`src/rtl/skid_reg16.sv`:
```
// Two-entry skid register between an upstream producer and the NOT/ALU stage.
// Define SKID_REG16_INVERT_EN to present the bitwise inverse of the main register on out_data.
module skid_reg16 #(
    parameter int WIDTH = 16
) (
    input  logic             clk,
    input  logic             rst,
    input  logic             flush,
    input  logic [WIDTH-1:0] in_data,
    input  logic             in_valid,
    output logic             in_ready,
    output logic [WIDTH-1:0] out_data,
    output logic             out_valid,
    input  logic             out_ready
);

    typedef enum logic [1:0] {
        EMPTY = 2'd0,
        BUSY  = 2'd1,
        FULL  = 2'd2
    } state_e;

    state_e           state_q, state_d;
    logic [WIDTH-1:0] main_q, main_d;
    logic [WIDTH-1:0] skid_q, skid_d;
    logic             out_valid_q, out_valid_d;
    logic             in_ready_q, in_ready_d;
    logic             in_xfer;
    logic             out_xfer;

    // Handshakes use the registered flags, so out_ready never reaches in_ready combinationally.
    assign in_xfer  = in_valid && in_ready_q;
    assign out_xfer = out_valid_q && out_ready;

    always_comb begin
        state_d = state_q;
        main_d  = main_q;
        skid_d  = skid_q;

        unique case (state_q)
            EMPTY: begin
                if (in_xfer) begin
                    main_d  = in_data;
                    state_d = BUSY;
                end
            end
            BUSY: begin
                if (in_xfer && out_xfer) begin
                    main_d = in_data;
                end else if (in_xfer) begin
                    skid_d  = in_data;
                    state_d = FULL;
                end else if (out_xfer) begin
                    state_d = EMPTY;
                end
            end
            FULL: begin
                if (out_xfer) begin
                    main_d  = skid_q;
                    state_d = BUSY;
                end
            end
            default: state_d = EMPTY;
        endcase

        // Flush wins over any transfer on this edge; stored words stay but are no longer valid.
        if (flush) begin
            state_d = EMPTY;
            main_d  = main_q;
            skid_d  = skid_q;
        end

        out_valid_d = (state_d != EMPTY);
        in_ready_d  = (state_d != FULL);
    end

    // NOTE: sequential state uses non-blocking assignments so every flop samples pre-edge values.
    always_ff @(posedge clk or posedge rst) begin
        if (rst) begin
            state_q     <= EMPTY;
            main_q      <= '0;
            skid_q      <= '0;
            out_valid_q <= 1'b0;
            in_ready_q  <= 1'b1;
        end else begin
            state_q     <= state_d;
            main_q      <= main_d;
            skid_q      <= skid_d;
            out_valid_q <= out_valid_d;
            in_ready_q  <= in_ready_d;
        end
    end

    assign out_valid = out_valid_q;
    assign in_ready  = in_ready_q;

`ifdef SKID_REG16_INVERT_EN
    assign out_data = ~main_q;
`else
    assign out_data = main_q;
`endif

endmodule

```
`config.mk`:
```
export PLATFORM = asap7
export DESIGN_NAME = skid_reg16
export DESIGN_NICKNAME = d
export VERILOG_FILES = /design/src/rtl/skid_reg16.sv
export SDC_FILE = /design/constraint.sdc
export NUM_CORES = 1
export LEC_CHECK = 0
export ABC_AREA = 1
export BUFFER_PORTS_ARGS = -buffer_cell BUFx2_ASAP7_75t_R
export CAP_MARGIN = 20
export CORE_ASPECT_RATIO = 1.2
export CORE_MARGIN = 1
export CORE_UTILIZATION = 45
export CORNER = BC
export CTS_CLUSTER_DIAMETER = 8
export CTS_CLUSTER_SIZE = 10
export DETAILED_ROUTE_END_ITERATION = 8
export HOLD_SLACK_MARGIN = 6.0
export PLACE_DENSITY = 0.7
export SETUP_SLACK_MARGIN = 5.0
export SLEW_MARGIN = 20
export SYNTH_ARGS = -nofsm -noshare
export SYNTH_HDL_FRONTEND = slang
export SYNTH_SLANG_ARGS = --single-unit
export TNS_END_PERCENT = 10
```
`constraint.sdc`:
```
# times in ps, capacitances in fF
create_clock -name clk -period 150 [get_ports clk]
set_input_delay 0 -clock clk [delete_from_list [all_inputs] [get_ports clk]]
set_output_delay 0 -clock clk [all_outputs]
set_load 2 [all_outputs]
```
==> results.ini, run 1 <==
[yosys]
syn-cell-area_um2=30.6
syn-mean-instance-area_um2=0.146
seq_area_frac_synth_pct=44.6
yosysWarnings=1
ys_seq_elements=36
synthesis.instances=210
ys_types=18

[placement]
dp.cells=358
place_congestion=0.503
hpwl_um=401
place_area_um2=38.0
port_buffers=38

[die]
dieHeight_um=11.0
die_x_um=9.53
fp-row-count=33
dieArea_um2=105
coreArea_um2=66.4
ios=39
start_util_pct=46.1

[cts]
tritoncts=done
cts_buffer_depth=2
clk_latency_ps=38
cts_buffers=5
htree_levels=2
cts.sinks=36
cts_root_buf=BUFx2
path_clk_slew_ps=24

[final_layout]
fin_cells=426
fillCellCount=360
layout_commonest_cell=BUFx2
diodes=0
design_area_um2=43.8
layout_common_cells=BUFx2 (99), NAND2x1 (37), DFFASRHQNx1 (36), TIEHIx1 (36), OAI21x1 (35)
areaGrowthSynthToFinish_pct=43.0
finish.utilization_pct=65.9
final_nets=380
layout-drive-gt1-share_pct=43.1

[critical_path]
r2r-start=state_q[0]
reg2reg_depth=6
crit_arrival_ps=181
worstSetupPathType=register to register
cp-start-kind=register
crit_start=state_q[0]
crit_required_ps=175
path_max_fanout=16
end_kind=register
rr_endpoint=out_valid
rrSetupSlack_ps=-6
crit_end=out_valid

[worst_hold_path]
min_from=out_ready
hold_class=primary input to register

[power]
internal-power_mw=1.08
p_seq_share_pct=37.9
p_total_mw=1.69
clkPwrFrac_pct=16.9
irDropWorstVdd_mv=7.86
swShare_pct=36.5
power_switching_mw=0.618
powerDensity_mw_per_mm2=38700
p_leak_nw=21.9
p_comb_share_pct=45.2

[drt]
wl_per_cell_um=1.31
wl_m2_um=203
ant_nets=0
vias=2318
dr_wl_m4_um=42
drc=0
avgViaCountPerCell=5.44
wl_m3_um=289
wl_um=560
drtPass1Iterations=2
drtIter0Drc=49

[global_routing]
grt_start_max_net_pins=37
grt_pass1_wl_um=977
grt_pass1_vias=2303
globalRouteOverflowTotal=0
track_usage_pct=7.21

[timing]
period_minus_slack_ps=156
tightestPinTransition_ps=47.5
setup_ws_ps=-5.54
max-slew-margin-rel_pct=85.2
period_share_pct=104
whs_ps=10.3
hold_viol_final=0
max_freq_mhz=6430
rsz0062_at_grt=true
fin_skew_ps=2.84
finalSetupViolCount=32
drv_slew=0

[run]
cap_violations=0

[status]
status=complete, but fails checks
violations=setup timing

## cell usage after synthesis, drive strengths merged
master,count,share of area (%)
NAND2,41,12
DFFASRHQN,36,45
OAI21,35,13
INV,27,4.0
NAND3,17,8.9
AO21,16,4.6
OA21,16,5.3
BUF,13,4.4
NOR2,5,1.8
AOI21,2,0.76
AND2,1,0.29
TIEHI,1,0.14
## flip-flops by register name, indices dropped and copies added, names as in the netlist
signal and flops:
state_q 2, out_data 16, skid_q 16, out_valid 1, in_ready 1
## worst max-delay path, cell delays in order, from the launching register on
cell and delay, ps:
DFFASRHQNx1 52, INVx1 16, NAND2x2 9, NOR2x2 10
BUFx6f 20, OAI21x1 15, NAND3x1 16
## how the worst min path moves through the flow
stage | end | slack [ps] | cells past startpoint
global route | out_valid | 11 | 6
CTS | in_ready | 10 | 4
finish | out_valid | 10 | 6
floorplan | skid_q[0] | 6 | 2
detailed placement | out_valid | 21 | 3
global placement | out_data[15] | 21 | 3
## metal layers
| layer | global-route usage, % | share of wire (%) |
|---|---|---|
| M5 | 2.60 | 4.3 |
| M2 | 15.0 | 36 |
| M3 | 15.2 | 52 |
| M6 | 0 | 0 |
| M4 | 2.33 | 7.5 |
| M7 | 0 | 0 |
## final cells by class
| cell class | count | area [µm²] | share of cell area [%] |
|---|---|---|---|
| tie cells | 36 | 1.57 | 3.60 |
| clock buffers | 8 | 1.01 | 2.30 |
| inverters | 27 | 1.22 | 2.80 |
| multi-input cells | 133 | 14.6 | 33.3 |
| flip-flops and latches | 36 | 13.6 | 31.2 |
| repair buffers | 120 | 9.80 | 22.4 |
| well taps | 66 | 1.92 | 4.40 |
## power by group through the flow
stage	sequential, mW	combinational [mW]	clock (mW)
finish	0.642	0.766	0.286
global route	0.651	0.808	0.300
CTS	0.642	0.765	0.288
detailed placement	0.655	0.715	0
global placement	0.653	0.708	0
floorplan	0.650	0.542	0
## cells by family after synthesis
| logic type | share of synthesized area [%] |
|---|---|
| AO/OA/AOI/OAI | 24.0 |
| buffers and inverters | 8.34 |
| flip-flops | 44.6 |
| other | 0.143 |
| AND/OR/NAND/NOR | 22.9 |
## repair_timing
item,in CTS,in global routing
hold buffers,55,1
endpoints found under the setup margin,35,36
setup buffers,2,0
pin swaps,5,4
gates resized for setup,6,3
gates cloned,2,0
endpoints found under the hold margin,72,1
## through the flow
step	worst slack, ps	TNS [ps]
floorplan	-12.7	-238
CTS	-5.41	-90.8
finish	-5.54	-76.1
detailed placement	-5.01	-67.6
global placement	-2.76	-29.8
global route	-10.7	-278
Power figures use the tool's default switching activity.
==> run 2, diff against run 1 <==
- PLACE_DENSITY: 0.7 -> 0.67
- clock period: 150 -> 190 ps (I/O delays scaled with it)
==> results.ini, run 2 (synthesis results as in run 1) <==
[status]
status=complete, no violations

[timing]
rsz0062_at_grt=false
tightestPinTransition_ps=120
tns_ps=0
period_share_pct=93.4
max_freq_mhz=5630
drv_slew=0
period_minus_slack_ps=177
fin_skew_ps=3.39
finalSetupViolCount=0
max-slew-margin-rel_pct=62.5
hold_viol_final=0

[cts]
cts_root_buf=BUFx2
tritoncts=done
cts_setup_buffers=0
path_clk_slew_ps=23
htree_levels=2
cts.sinks=36
clk_latency_ps=38
cts_buffer_depth=2
cts_buffers=5

[run]
cap_violations=0

[power]
p_total_mw=1.22
irDropWorstVdd_mv=5.06
p_leak_nw=19.6
powerDensity_mw_per_mm2=29900

[die]
ios=39
fp-row-count=33
dieHeight_um=11.0
die_x_um=9.53
coreArea_um2=66.4
start_util_pct=46.1
dieArea_um2=105

[final_layout]
diodes=0
layout-drive-gt1-share_pct=37.9
fillCellCount=385
layout_common_cells=BUFx2 (97), NAND2x1 (40), DFFASRHQNx1 (36), TIEHIx1 (36), OAI21x1 (35)
layout_commonest_cell=BUFx2
finish.utilization_pct=61.7
fin_cells=404
final_nets=359
areaGrowthSynthToFinish_pct=33.8

[drt]
drtPass1Iterations=3
drtIter0Drc=51
avgViaCountPerCell=5.42
drc=0
vias=2188
ant_nets=0
wl_per_cell_um=1.26
wl_um=510

[critical_path]
end_kind=register
r2r-start=state_q[0]
path_max_fanout=33
cp-start-kind=register
crit_required_ps=215
reg2reg_depth=6
rrSetupSlack_ps=13
rr_endpoint=skid_q[9]
worstSetupPathType=register to register
crit_arrival_ps=203

[placement]
dp.cells=344
place_congestion=0.508
port_buffers=38
hpwl_um=374

[worst_hold_path]
hold_class=primary input to async pin

[global_routing]
grt_pass1_vias=2109
globalRouteOverflowTotal=0
grt_pass1_wl_um=888
grt_start_max_net_pins=34
track_usage_pct=6.39

[run 2: changes by cell type in the layout (fill, tap and decap cells not counted), sizes merged]
cell  change
BUF      -22
[run 2: worst max-delay path, cell delays in order (launching register included)]
cell         delay [ps]
DFFASRHQNx1          61
INVx1                12
NAND2x1              14
NOR2x2                9
BUFx6f               23
AO21x1               26
NAND2x1               8
[run 2: report_power, final]
part,internal [mW],switching (mW),total [mW]
clock,0.0776,0.0894,0.167
sequential,0.452,0.0578,0.509
combinational,0.230,0.317,0.547
[run 2: worst max path at each step]
stage | from | end | slack, ps | cells after the start
CTS | state_q[1] | out_valid | 14 | 5
finish | state_q[0] | skid_q[9] | 13 | 6
global placement | state_q[1] | out_valid | 19 | 5
detailed placement | state_q[1] | out_valid | 18 | 5
floorplan | state_q[0] | out_data[0] | 27 | 5
global route | state_q[0] | skid_q[12] | 7 | 7
[run 2: stage by stage]
stage / setup WS, ps / hold WS, ps / area, µm²
2_1_floorplan: 27.3 / 6.22 / 32.1
3_3_place_gp: 19.4 / 22.0 / 36.4
3_5_place_dp: 18.2 / 22.3 / 36.4
4_1_cts: 13.8 / 10.6 / 41.0
5_1_grt: 7.25 / 12.3 / 41.0
6_report: 12.5 / 11.1 / 41.0
[run 2: per-layer routing]
metal  share of wire, %  wire length (µm)  up-vias  GRT usage [%]
M3                   49               251       85           12.5
M2                   39               201     1184           14.3
M4                  6.7                34       26           2.22
M1                    -                 -      893              -
M6                    0                 0        0              0
M7                    0                 0        -              0
M5                  4.3                22        0           2.28
[run 2: final cells by class]
| type | instances | area [µm²] | share of cell area (%) |
|---|---|---|---|
| multi-input combinational | 133 | 14.4 | 35.1 |
| timing repair buffer | 99 | 7.57 | 18.5 |
| clock buffer | 7 | 0.671 | 1.64 |
| inverter | 27 | 1.21 | 2.95 |
| tap | 66 | 1.92 | 4.70 |
| tie | 36 | 1.57 | 3.84 |
| sequential | 36 | 13.6 | 33.3 |
[run 2: timing repair]
action,4_1_cts,5_1_grt
gates resized for setup,0,0
endpoints found under the hold margin,52,0
hold buffers,53,0
